===== src/rtl/gpu_column_sequencer.sv =====
// Column scan controller: walks one ray's column top to bottom through the wall lookup
// and streams registered pixels downstream. Optional perf counters under GPU_SEQ_PERF_EN.
module gpu_column_sequencer #(
    parameter  int SCREEN_WIDTH     = 320,
    parameter  int SCREEN_HEIGHT_PX = 240,
    parameter  int TEXTURE_SIZE     = 64,
    localparam int UVW              = $clog2(TEXTURE_SIZE)
) (
    input  logic           clk,
    input  logic           reset,
    input  logic           col_valid,
    output logic           col_ready,
    input  logic [15:0]    col_distance,
    input  logic [UVW-1:0] col_uv_x,
    output logic [15:0]    lk_distance,
    output logic [9:0]     lk_screen_y,
    input  logic [UVW-1:0] lk_uv_y,
    input  logic           lk_inside,
    input  logic           lk_above,
    output logic           px_valid,
    input  logic           px_ready,
    output logic [9:0]     px_x,
    output logic [9:0]     px_y,
    output logic [1:0]     px_kind,
    output logic [UVW-1:0] px_uv_x,
    output logic [UVW-1:0] px_uv_y,
    output logic           px_eoc,
    output logic           px_eof,
    output logic           busy
`ifdef GPU_SEQ_PERF_EN
   ,output logic [31:0]    stall_count,
    output logic [31:0]    frame_cycles
`endif
);

    typedef enum logic [1:0] {IDLE, SCAN, DRAIN} state_t;

    state_t         state, state_nxt;
    logic           armed;
    logic [9:0]     x, y;
    logic [UVW-1:0] uv_x;
    logic           slot_free, accept, capture, retire, last_row, last_col;
    logic [1:0]     kind;

    assign slot_free   = !px_valid || px_ready;
    assign last_row    = (y == 10'(SCREEN_HEIGHT_PX - 1));
    assign last_col    = (x == 10'(SCREEN_WIDTH - 1));
    assign kind        = lk_above ? 2'd0 : (lk_inside ? 2'd1 : 2'd2);
    assign lk_screen_y = y;
    assign busy        = (state != IDLE);

    always_comb begin
        state_nxt = state;
        col_ready = 1'b0;
        accept    = 1'b0;
        capture   = 1'b0;
        retire    = 1'b0;
        case (state)
            IDLE: begin
                // armed keeps ready low until the first clock after reset release
                col_ready = armed;
                if (armed && col_valid) begin
                    accept    = 1'b1;
                    state_nxt = SCAN;
                end
            end
            SCAN: if (slot_free) begin
                capture = 1'b1;
                if (last_row) state_nxt = DRAIN;
            end
            DRAIN: if (slot_free) begin
                retire    = 1'b1;
                state_nxt = IDLE;
            end
            default: state_nxt = IDLE;
        endcase
    end

    always_ff @(posedge clk or posedge reset) begin
        if (reset) begin
            state       <= IDLE;
            armed       <= 1'b0;
            x           <= '0;
            y           <= '0;
            uv_x        <= '0;
            lk_distance <= 16'h0100;
            px_valid    <= 1'b0;
            px_x        <= '0;
            px_y        <= '0;
            px_kind     <= '0;
            px_uv_x     <= '0;
            px_uv_y     <= '0;
            px_eoc      <= 1'b0;
            px_eof      <= 1'b0;
        end else begin
            state <= state_nxt;
            armed <= 1'b1;
            if (accept) begin
                // zero distance would divide by zero inside the lookup
                lk_distance <= (col_distance == 16'h0000) ? 16'h0001 : col_distance;
                uv_x        <= col_uv_x;
                y           <= '0;
            end
            if (capture) begin
                px_valid <= 1'b1;
                px_x     <= x;
                px_y     <= y;
                px_kind  <= kind;
                px_uv_x  <= (kind == 2'd1) ? uv_x : '0;
                px_uv_y  <= (kind == 2'd1) ? lk_uv_y : '0;
                px_eoc   <= last_row;
                px_eof   <= last_row && last_col;
                y        <= y + 10'd1;
            end
            if (retire) begin
                px_valid <= 1'b0;
                px_eoc   <= 1'b0;
                px_eof   <= 1'b0;
                x        <= last_col ? '0 : x + 10'd1;
            end
        end
    end

`ifdef GPU_SEQ_PERF_EN
    logic frame_run;

    always_ff @(posedge clk or posedge reset) begin
        if (reset) begin
            frame_run    <= 1'b0;
            stall_count  <= '0;
            frame_cycles <= '0;
        end else if (accept && x == '0) begin
            frame_run    <= 1'b1;
            stall_count  <= '0;
            frame_cycles <= 32'd1;
        end else if (frame_run) begin
            frame_cycles <= frame_cycles + 32'd1;
            if (px_valid && !px_ready) stall_count <= stall_count + 32'd1;
            if (px_valid && px_ready && px_eof) frame_run <= 1'b0;
        end
    end
`endif

endmodule


===== config.mk =====
export PLATFORM = ihp-sg13g2
export DESIGN_NAME = gpu_column_sequencer
export DESIGN_NICKNAME = d
export VERILOG_FILES = /design/src/rtl/gpu_column_sequencer.sv
export SDC_FILE = /design/constraint.sdc
export NUM_CORES = 1
export LEC_CHECK = 0
export BUFFER_PORTS_ARGS = -buffer_cell sg13g2_buf_4
export CAP_MARGIN = 5
export CORE_UTILIZATION = 38
export DETAILED_ROUTE_END_ITERATION = 16
export PLACE_DENSITY_LB_ADDON = 0.05
export SYNTH_ARGS = -nofsm -noshare
export SYNTH_HDL_FRONTEND = slang
export SYNTH_SLANG_ARGS = --single-unit

===== constraint.sdc =====
create_clock -name clk -period 1.93 [get_ports clk]
set_input_delay 0.193 -clock clk [delete_from_list [all_inputs] [get_ports clk]]
set_output_delay 0.193 -clock clk [all_outputs]
set_load 0.005 [all_outputs]

==> impl_metrics.py, run 1 <==
metrics = {
    "synth": {
        "syn_area_per_cell_um2": 20.8,
        "synth_simple_gate_area_share_pct": 13.3,
        "synth_nets": 333,
        "seq_area_frac_synth_pct": 64.5,
        "yosysTopAreaCell": "dfrbpq_1",
        "synthMuxAreaShare_pct": 9.61,
        "synth-seq-cells": 82,
        "synth_area_um2": 6230,
        "synth_top_area_share_pct": 64.5,
        "synth_cell_types": 29,
        "ys.flop_type": "dfrbpq_1",
        "synth_comb_area_leader": "simple AND/OR/NAND/NOR gates",
        "ys_top_cells_by_area": "dfrbpq_1 (64%), mux2_1 (9.6%), o21ai_1 (5.7%)",
        "netlist_instances": 299,
        "synthXorXnorAreaFrac_pct": 2.33,
        "synth-compound-area-share_pct": 6.93,
        "synth_warnings": 1,
    },
    "critical_path": {
        "rr_worst_depth": 6,
        "crit_end": "px_uv_y[3]",
        "reg2reg_to": "px_uv_y[3]",
        "startpoint": "state[0]",
        "cp-end-kind": "register",
        "cp_max_fo": 7,
        "regToRegStartpoint": "state[0]",
        "critPathLaunchType": "register",
        "crit_required_ns": 2.14,
        "r2r_slack_ns": 0.69,
        "critPathArrivalTime_ns": 1.45,
        "crit_type": "reg -> reg",
    },
    "final_layout": {
        "seq_area_um2": 4020,
        "final_common_cell": "buf_4",
        "n_fill_cell": 884,
        "multi_input_area_um2": 2000,
        "design_area_um2": 8300,
        "area_delta_synth_final_pct": 33.2,
        "n_antenna_cell": 0,
        "stdcell_count": 450,
        "final_nets": 472,
        "layout-drive-gt1-share_pct": 26.7,
        "final_cell_mix": "buf_4 (99), dfrbpq_1 (82), o21ai_1 (39)",
    },
    "min_path": {
        "hold_path.class": "in -> reg",
    },
    "sta": {
        "period_needed_ns": 1.24,
        "max_freq_mhz": 806,
        "rsz0062_at_grt": "false",
        "drv_fanout": 1,
        "fin_crit_sh_pct": 64.3,
        "hold_violations": 0,
        "fin_skew_ns": 0.00661,
        "setup_viol": 0,
        "maxSlewViolCount": 0,
        "maxSlewHeadroom_pct": 86.7,
        "tightest_slew_ns": 0.333,
        "finalSetupTns_ns": 0,
    },
    "die": {
        "die_area_um2": 26600,
        "io_pins": 99,
        "start_util_pct": 39.1,
        "fp-row-count": 33,
        "tapCellCount": 0,
        "die_h_um": 163,
        "die_w_um": 163,
        "coreArea_um2": 15900,
    },
    "global_routing": {
        "grt_pass1_wl_um": 18800,
        "grt_overflow": 0,
        "grt_max_degree": 17,
        "grt_usage_pct": 6.44,
        "antenna_found_initial": 0,
        "grt_pass1_vias": 2801,
    },
    "power_and_ir_drop": {
        "switching_share_pct": 18.2,
        "p_sw_uw": 859,
        "power_density_nw_per_um2": 568,
        "vdd_drop_max_v": 0.00672,
        "p_clk_share_pct": 23.4,
        "p_int_mw": 3.85,
        "power.leakage_nw": 536,
        "combPwrFrac_pct": 15.4,
        "p_seq_share_pct": 61.2,
    },
    "route": {
        "vias": 2566,
        "wire_per_inst_um": 27.2,
        "final_antenna_net_count": 0,
        "viasPerCell": 5.70,
        "drt-total-wl_um": 12200,
        "drtPass1Iterations": 4,
        "drt_iter0_markers": 107,
        "drcViolationCount": 0,
    },
    "cts": {
        "path_clk_slew_ns": 0.03,
        "cts-resized-gates": 0,
        "tritoncts": "done",
        "htreeDepth": 4,
        "cts_root_buf": "buf_4",
        "cts_num_sinks": 82,
        "numCtsBuffers": 17,
        "clk_latency_ns": 0.34,
        "ctsLongestPathBuffers": 2,
    },
    "placement": {
        "dpl.cell_count": 416,
        "port-buffer-count": 98,
        "place_area_um2": 7790,
        "post-dp-hpwl_um": 9650,
        "place_congestion": 0.518,
    },
    "outcome": {
        "violations": "max-fanout violations",
        "outcome": "finished with violations",
    },
    "run": {
        "drv_cap": 0,
    },
}
[power groups by stage]
stage	Combinational, mW	Sequential (mW)	Clock (mW)
2_1_floorplan	0.280	2.88	0
3_3_place_gp	0.738	2.91	0
3_5_place_dp	0.740	2.91	0
4_1_cts	0.742	2.89	1.13
5_1_grt	0.800	2.92	1.20
6_report	0.724	2.89	1.10
[synth_stat cells (all sizes together), types with 2 or more instances]
| cell | count |
|---|---|
| nand2 | 38 |
| o21ai | 39 |
| buf | 9 |
| a21oi | 2 |
| nor3 | 9 |
| xor2 | 4 |
| nand4 | 8 |
| a21o | 3 |
| nor2b | 2 |
| nor4 | 8 |
| nand2b | 3 |
| inv | 24 |
| a22oi | 2 |
| xnor2 | 6 |
| and2 | 6 |
| mux2 | 33 |
| nor2 | 9 |
| dfrbpq | 82 |
| nand3 | 7 |
[flip-flops by register name, indices dropped and copies added (netlist names), 2 cells and up]
signal	flops
x	10
px_x	10
px_uv_x	6
uv_x	6
px_kind	2
lk_screen_y	10
lk_distance	16
state	2
px_y	10
px_uv_y	6
[metal layers]
metal	share of wire [%]	wire length (um)	track usage [%]
Metal5	0	0	0
Metal4	1.3	164	0.190
Metal3	49	5940	11.0
Metal2	50	6120	14.9
[per-stage QoR]
| step | setup slack (ns) | utilization [%] | hold WS [ns] | total power [mW] |
|---|---|---|---|---|
| floorplan | 0.108 | - | 0.263 | 3.16 |
| global placement | 0.707 | 48.9 | 0.275 | 3.65 |
| detailed placement | 0.682 | 48.9 | 0.279 | 3.65 |
| CTS | 0.665 | 51.8 | 0.00262 | 4.76 |
| global route | 0.535 | 52.1 | 0.000265 | 4.92 |
| finish | 0.689 | 52.1 | 0.0203 | 4.71 |
[critical path, cell delays in order (launching register included)]
cell	delay (ns)
dfrbpq_1	0.22
nor2b_1	0.21
nand2_1	0.24
buf_1	0.20
buf_1	0.14
nand2_1	0.06
o21ai_1	0.05
[area by class of cell]
class                      count  share of cell area (%)
multi-input combinational    183                    24.1
tie                            1                  0.0874
clock inverter                14                   0.918
sequential                    82                    48.4
timing repair buffer         129                    20.2
inverter                      24                    1.57
clock buffer                  17                    4.72
[logic make-up (layout without fill, tap and decap cells)]
logic type,count (synthesis),after routing
XOR/XNOR,10,10
other,1,1
flip-flops,82,82
buffers and inverters,33,184
AO/OA/AOI/OAI,46,46
multiplexers,33,33
AND/OR/NAND/NOR,94,94
[timing repair]
item | CTS | global route
hold endpoints to repair | 0 | 3
hold buffers | 0 | 3
setup buffers | 0 | 0
[how the worst min path moves through the flow]
stage / startpoint / endpoint / slack, ns / cells after the start
3_3_place_gp: px_uv_y[0] / px_uv_y[0] / 0.28 / 2
5_1_grt: col_uv_x[5] / uv_x[5] / 0.0003 / 3
4_1_cts: col_uv_x[2] / uv_x[2] / 0.003 / 3
2_1_floorplan: lk_distance[8] / lk_distance[8] / 0.26 / 2
3_5_place_dp: px_x[7] / px_x[7] / 0.28 / 2
6_report: col_uv_x[0] / uv_x[0] / 0.02 / 3
Note: power is estimated with default switching activity, not from simulation.
==> run 2, diff against run 1 <==
--- a/config.mk
+++ b/config.mk
@@ -5,6 +5,7 @@
 export SDC_FILE = /design/constraint.sdc
 export NUM_CORES = 1
 export LEC_CHECK = 0
+export ABC_AREA = 1
 export BUFFER_PORTS_ARGS = -buffer_cell sg13g2_buf_4
 export CAP_MARGIN = 5
 export CORE_UTILIZATION = 38
==> constraint.sdc (replaced) <==
create_clock -name clk -period 1.3 [get_ports clk]
set_input_delay 0.13 -clock clk [delete_from_list [all_inputs] [get_ports clk]]
set_output_delay 0.13 -clock clk [all_outputs]
set_load 0.005 [all_outputs]
==> impl_metrics.py, run 2 <==
metrics = {
    "final_layout": {
        "final_nets": 544,
        "final_common_cell": "buf_4",
        "largest_reg_flops": 16,
        "area_delta_synth_final_pct": 41.7,
        "layout-drive-gt1-share_pct": 26.2,
        "final_cell_mix": "buf_4 (99), dfrbpq_1 (82), nand2_1 (63)",
        "n_antenna_cell": 0,
        "seq_area_um2": 4020,
        "multi_input_area_um2": 1910,
        "n_fill_cell": 848,
        "largest_register": "lk_distance",
    },
    "critical_path": {
        "crit_required_ns": 1.50,
        "crit_type": "reg -> reg",
        "cp_max_fo": 8,
        "cp-end-kind": "register",
        "critPathLaunchType": "register",
        "critPathArrivalTime_ns": 1.30,
    },
    "cts": {
        "cts_root_buf": "buf_4",
        "ctsLongestPathBuffers": 2,
        "cts-resized-gates": 0,
        "htreeDepth": 4,
        "cts_num_sinks": 82,
        "path_clk_slew_ns": 0.04,
        "tritoncts": "done",
        "clk_latency_ns": 0.33,
        "numCtsBuffers": 17,
        "cts_hold_buf": 29,
        "cts_setup_buffers": 0,
    },
    "power_and_ir_drop": {
        "power_density_nw_per_um2": 864,
        "vdd_drop_max_v": 0.00853,
        "power.leakage_nw": 517,
    },
    "die": {
        "die_h_um": 163,
        "die_area_um2": 26700,
        "coreArea_um2": 16000,
        "tapCellCount": 0,
        "fp-row-count": 33,
        "io_pins": 99,
        "die_w_um": 163,
        "start_util_pct": 39.2,
    },
    "sta": {
        "maxSlewViolCount": 0,
        "fin_skew_ns": 0.00606,
        "tightest_slew_ns": 0.225,
        "fin_crit_sh_pct": 84.8,
        "setup_ws_ns": 0.197,
        "setup_viol": 0,
        "maxSlewHeadroom_pct": 91.0,
        "drv_fanout": 1,
        "period_needed_ns": 1.10,
        "finalSetupTns_ns": 0,
        "rsz0062_at_grt": "false",
        "hold_violations": 0,
        "max_freq_mhz": 907,
    },
    "outcome": {
        "violations": "max-fanout violations",
        "outcome": "finished with violations",
    },
    "route": {
        "drtPass1Iterations": 4,
        "dr_wl_metal4_um": 23,
        "drcViolationCount": 0,
        "wire_per_inst_um": 24.0,
        "final_antenna_net_count": 0,
        "drt_iter0_markers": 113,
        "viasPerCell": 5.34,
        "vias": 2790,
        "drt-total-wl_um": 12500,
        "metal2Wirelength_um": 6690,
        "wl_metal3_um": 5800,
    },
    "global_routing": {
        "grt_usage_pct": 6.73,
        "grt_pass1_wl_um": 20000,
        "grt_pass1_vias": 3061,
        "grt_overflow": 0,
        "antenna_found_initial": 0,
        "grt_max_degree": 17,
    },
    "synth": {
        "netlist_instances": 333,
        "yosysTopAreaCell": "dfrbpq_1",
        "synth_area_um2": 6270,
        "synth_common_cells": "dfrbpq_1 (82), nand2_1 (63), o21ai_1 (42), inv_1 (37), mux2_1 (19)",
        "yosysMostFrequentCell": "dfrbpq_1",
        "synth_warnings": 1,
        "synth_top_area_share_pct": 64.0,
        "syn_area_per_cell_um2": 18.8,
        "synth_nets": 367,
        "ys_top_cells_by_area": "dfrbpq_1 (64%), nand2_1 (7.3%), o21ai_1 (6.1%)",
        "synth-seq-cells": 82,
        "ys.flop_type": "dfrbpq_1",
        "synth_cell_types": 27,
        "seq_area_frac_synth_pct": 64.0,
    },
    "run": {
        "drv_cap": 0,
    },
    "placement": {
        "place_worst_setup_slack_ns": 0.183,
        "post-dp-hpwl_um": 9570,
        "port-buffer-count": 98,
        "place_congestion": 0.493,
    },
    "min_path": {
        "hold_path.class": "in -> async",
    },
}
[run 2: changes by cell type in the layout (fill, tap and decap cells not counted), sizes merged, moves of 6 or more]
cell / change
and2: -6
inv: +18
buf: +12
nor2: +11
nand2: +26
dlygate4sd3: +27
mux2: -14
[run 2: cell type report]
class	instances	share of cell area, %
multi-input cells	198	21.5
clock buffers	17	4.41
repair buffers	168	25.2
tie cells	1	0.0817
flip-flops and latches	82	45.2
clock inverters	14	0.858
inverters	42	2.74
[run 2: kinds of logic after synthesis]
family                    Yosys count  synth area share [%]
and+or+nand+nor                   119                  15.6
muxes                              19                  5.50
AOI/OAI and AO/OA                  54                  8.04
buffers and inverters              52                  5.32
other                               1                 0.116
DFF                                82                  64.0
xor gates and xnor gates            6                  1.39
[run 2: worst paths after layout]
path | startpoint | end | slack [ns] | cells past startpoint
min reg2reg | x[9] | x[9] | 0.29 | 2
min | reset | uv_x[2] | 0.04 | 2
min in group clk | px_ready | state[1] | 0.13 | 6
max in group asynchronous | reset | px_y[8] | 0.79 | 4
max | px_valid | px_uv_x[3] | 0.20 | 9
max reg2reg | px_valid | px_uv_x[3] | 0.20 | 9
[run 2: layer usage]
layer   vias up  share of wire [%]  track usage [%]
Metal1     1523                  -                -
Metal4        0               0.18                0
Metal5        -                  0                0
Metal3        8                 46             11.2
Metal2     1259                 53             16.3
[run 2: through the flow]
step,total power [mW],std cells,utilization [%],area [um2],hold slack (ns)
2_1_floorplan,5.07,333,-,6270,0.202
3_3_place_gp,6.03,461,49.6,7930,0.280
6_report,7.67,522,55.6,8890,0.0374
3_5_place_dp,6.05,461,49.6,7930,0.287
5_1_grt,8.03,522,55.6,8890,0.0222
4_1_cts,7.76,521,55.5,8870,0.000964
[run 2: worst max-delay path: stages (launching register included)]
cell      delay, ns
dfrbpq_1       0.20
inv_2          0.04
nor2_1         0.07
inv_2          0.04
nand2_1        0.07
buf_2          0.13
buf_2          0.14
buf_1          0.16
nand2_1        0.08
o21ai_1        0.04
[run 2: power breakdown]
group	internal (mW)	switching (mW)	total, mW
clock network	0.959	0.678	1.64
logic	0.934	0.622	1.56
registers	4.25	0.224	4.48
==> run 3, diff against run 2 <==
==> constraint.sdc (replaced) <==
create_clock -name clk -period 0.9 [get_ports clk]
set_input_delay 0.09 -clock clk [delete_from_list [all_inputs] [get_ports clk]]
set_output_delay 0.09 -clock clk [all_outputs]
set_load 0.005 [all_outputs]
==> impl_metrics.py, run 3 (synthesis gave the netlist of run 2 again) <==
metrics = {
    "global_routing": {
        "antenna_found_initial": 0,
        "grt_max_degree": 17,
        "grt_pass1_wl_um": 21200,
        "grt_usage_pct": 7.10,
        "grt_pass1_vias": 3282,
        "grt_overflow": 0,
    },
    "sta": {
        "fin_crit_sh_pct": 112,
        "rsz0062_at_grt": "true",
        "period_needed_ns": 1.01,
        "max_freq_mhz": 991,
        "setup_ws_ns": -0.109,
        "tightest_slew_ns": 0.196,
        "hold_violations": 0,
        "maxSlewHeadroom_pct": 92.2,
        "maxSlewViolCount": 0,
        "fin_skew_ns": 0.0108,
        "drv_fanout": 1,
        "setup_viol": 57,
        "finalSetupTns_ns": -2.08,
    },
    "cts": {
        "numCtsBuffers": 17,
        "clk_latency_ns": 0.34,
        "cts_num_sinks": 82,
        "ctsLongestPathBuffers": 2,
        "htreeDepth": 4,
        "tritoncts": "done",
        "cts_root_buf": "buf_4",
        "path_clk_slew_ns": 0.04,
    },
    "power_and_ir_drop": {
        "power.leakage_nw": 460,
        "vdd_drop_max_v": 0.0193,
        "design_power_total_mw": 12.1,
        "power_density_nw_per_um2": 1180,
    },
    "placement": {
        "port-buffer-count": 98,
        "place_congestion": 0.525,
        "post-dp-hpwl_um": 9910,
        "place_worst_setup_slack_ns": -0.118,
    },
    "die": {
        "fp-row-count": 33,
        "die_w_um": 163,
        "coreArea_um2": 16000,
        "io_pins": 99,
        "die_h_um": 163,
        "tapCellCount": 0,
        "die_area_um2": 26700,
        "start_util_pct": 39.2,
    },
    "critical_path": {
        "crit_type": "reg -> reg",
        "crit_required_ns": 1.12,
        "cp_max_fo": 3,
        "critPathArrivalTime_ns": 1.23,
        "critPathLaunchType": "register",
        "cp-end-kind": "register",
    },
    "route": {
        "drt-total-wl_um": 13500,
        "final_antenna_net_count": 0,
        "wire_per_inst_um": 23.0,
        "drtPass1Iterations": 4,
        "vias": 3026,
        "drcViolationCount": 0,
        "viasPerCell": 5.16,
        "drt_iter0_markers": 96,
    },
    "final_layout": {
        "n_antenna_cell": 0,
        "largest_register": "lk_distance",
        "post-route-util_pct": 64.0,
        "final_cell_mix": "buf_4 (101), dfrbpq_1 (75), buf_1 (60)",
        "largest_reg_flops": 16,
        "layout-drive-gt1-share_pct": 36.5,
        "final_nets": 609,
        "final_common_cell": "buf_4",
        "n_fill_cell": 775,
        "area_delta_synth_final_pct": 63.0,
    },
    "run": {
        "drv_cap": 0,
    },
    "outcome": {
        "outcome": "finished with violations",
        "violations": "max-fanout violations, negative setup slack",
    },
    "min_path": {
        "hold_path.class": "in -> reg",
    },
}
==> run 3: cell types whose count changed in the layout (fill, tap and decap cells not counted), sizes merged <==
cell	previous run	this run
dlygate4sd3	30	31
buf	155	219
==> run 3: timing repair <==
| item | 4_1_cts | 5_1_grt |
|---|---|---|
| pin swaps | 12 | 17 |
| hold endpoints to repair | 30 | 0 |
| setup buffers | 19 | 16 |
| hold buffers | 31 | 0 |
| endpoints found under the setup margin | 63 | 78 |
| resized for setup | 39 | 55 |
==> run 3: final timing paths <==
path                                 from        endpoint  slack [ns]  cells after the start
max                        lk_screen_y[2]  lk_screen_y[8]       -0.11                      8
min                             col_valid         uv_x[5]        0.16                      5
max reg2reg                lk_screen_y[2]  lk_screen_y[8]       -0.11                      8
min reg2reg                    px_uv_x[0]      px_uv_x[0]        0.29                      2
max in group asynchronous           reset         px_x[8]        0.20                      5
min in group asynchronous           reset      px_uv_x[5]        0.34                      3
==> run 3: report_power, final <==
group	internal, mW	switching [mW]	total (mW)
combinational	2.11	1.11	3.22
clock	1.39	1.00	2.39
sequential	6.16	0.300	6.46
==> run 3: cell type report <==
cell class	instances	area, um2	share of cell area [%]
multi-input cells	198	2050	20.1
repair buffers	233	3400	33.2
clock inverters	14	76.2	0.745
inverters	42	270	2.64
clock buffers	17	392	3.83
tie cells	1	7.26	0.0710
flip-flops and latches	82	4030	39.4
==> run 3: stage by stage <==
step	area [um2]	hold WS (ns)	instances
finish	10200	0.162	587
global placement	8390	0.244	497
CTS	9740	0.142	578
detailed placement	8390	0.251	497
floorplan	6310	0.162	333
global route	10200	0.142	587
==> run 3: per-layer routing <==
metal / vias up / wire length (um) / global-route usage [%]
Metal1: 1655 / - / -
Metal2: 1342 / 7280 / 17.5
Metal3: 29 / 6140 / 11.5
Metal4: 0 / 103 / 0
Metal5: - / 0 / 0
==> run 3: critical path, stage by stage, from the launching register on <==
cell	delay, ns
dfrbpq_2	0.19
nand3_1	0.15
nor2_2	0.11
buf_2	0.11
nand2_2	0.06
buf_1	0.07
nand2b_1	0.11
nand3_1	0.05
nand2_1	0.05
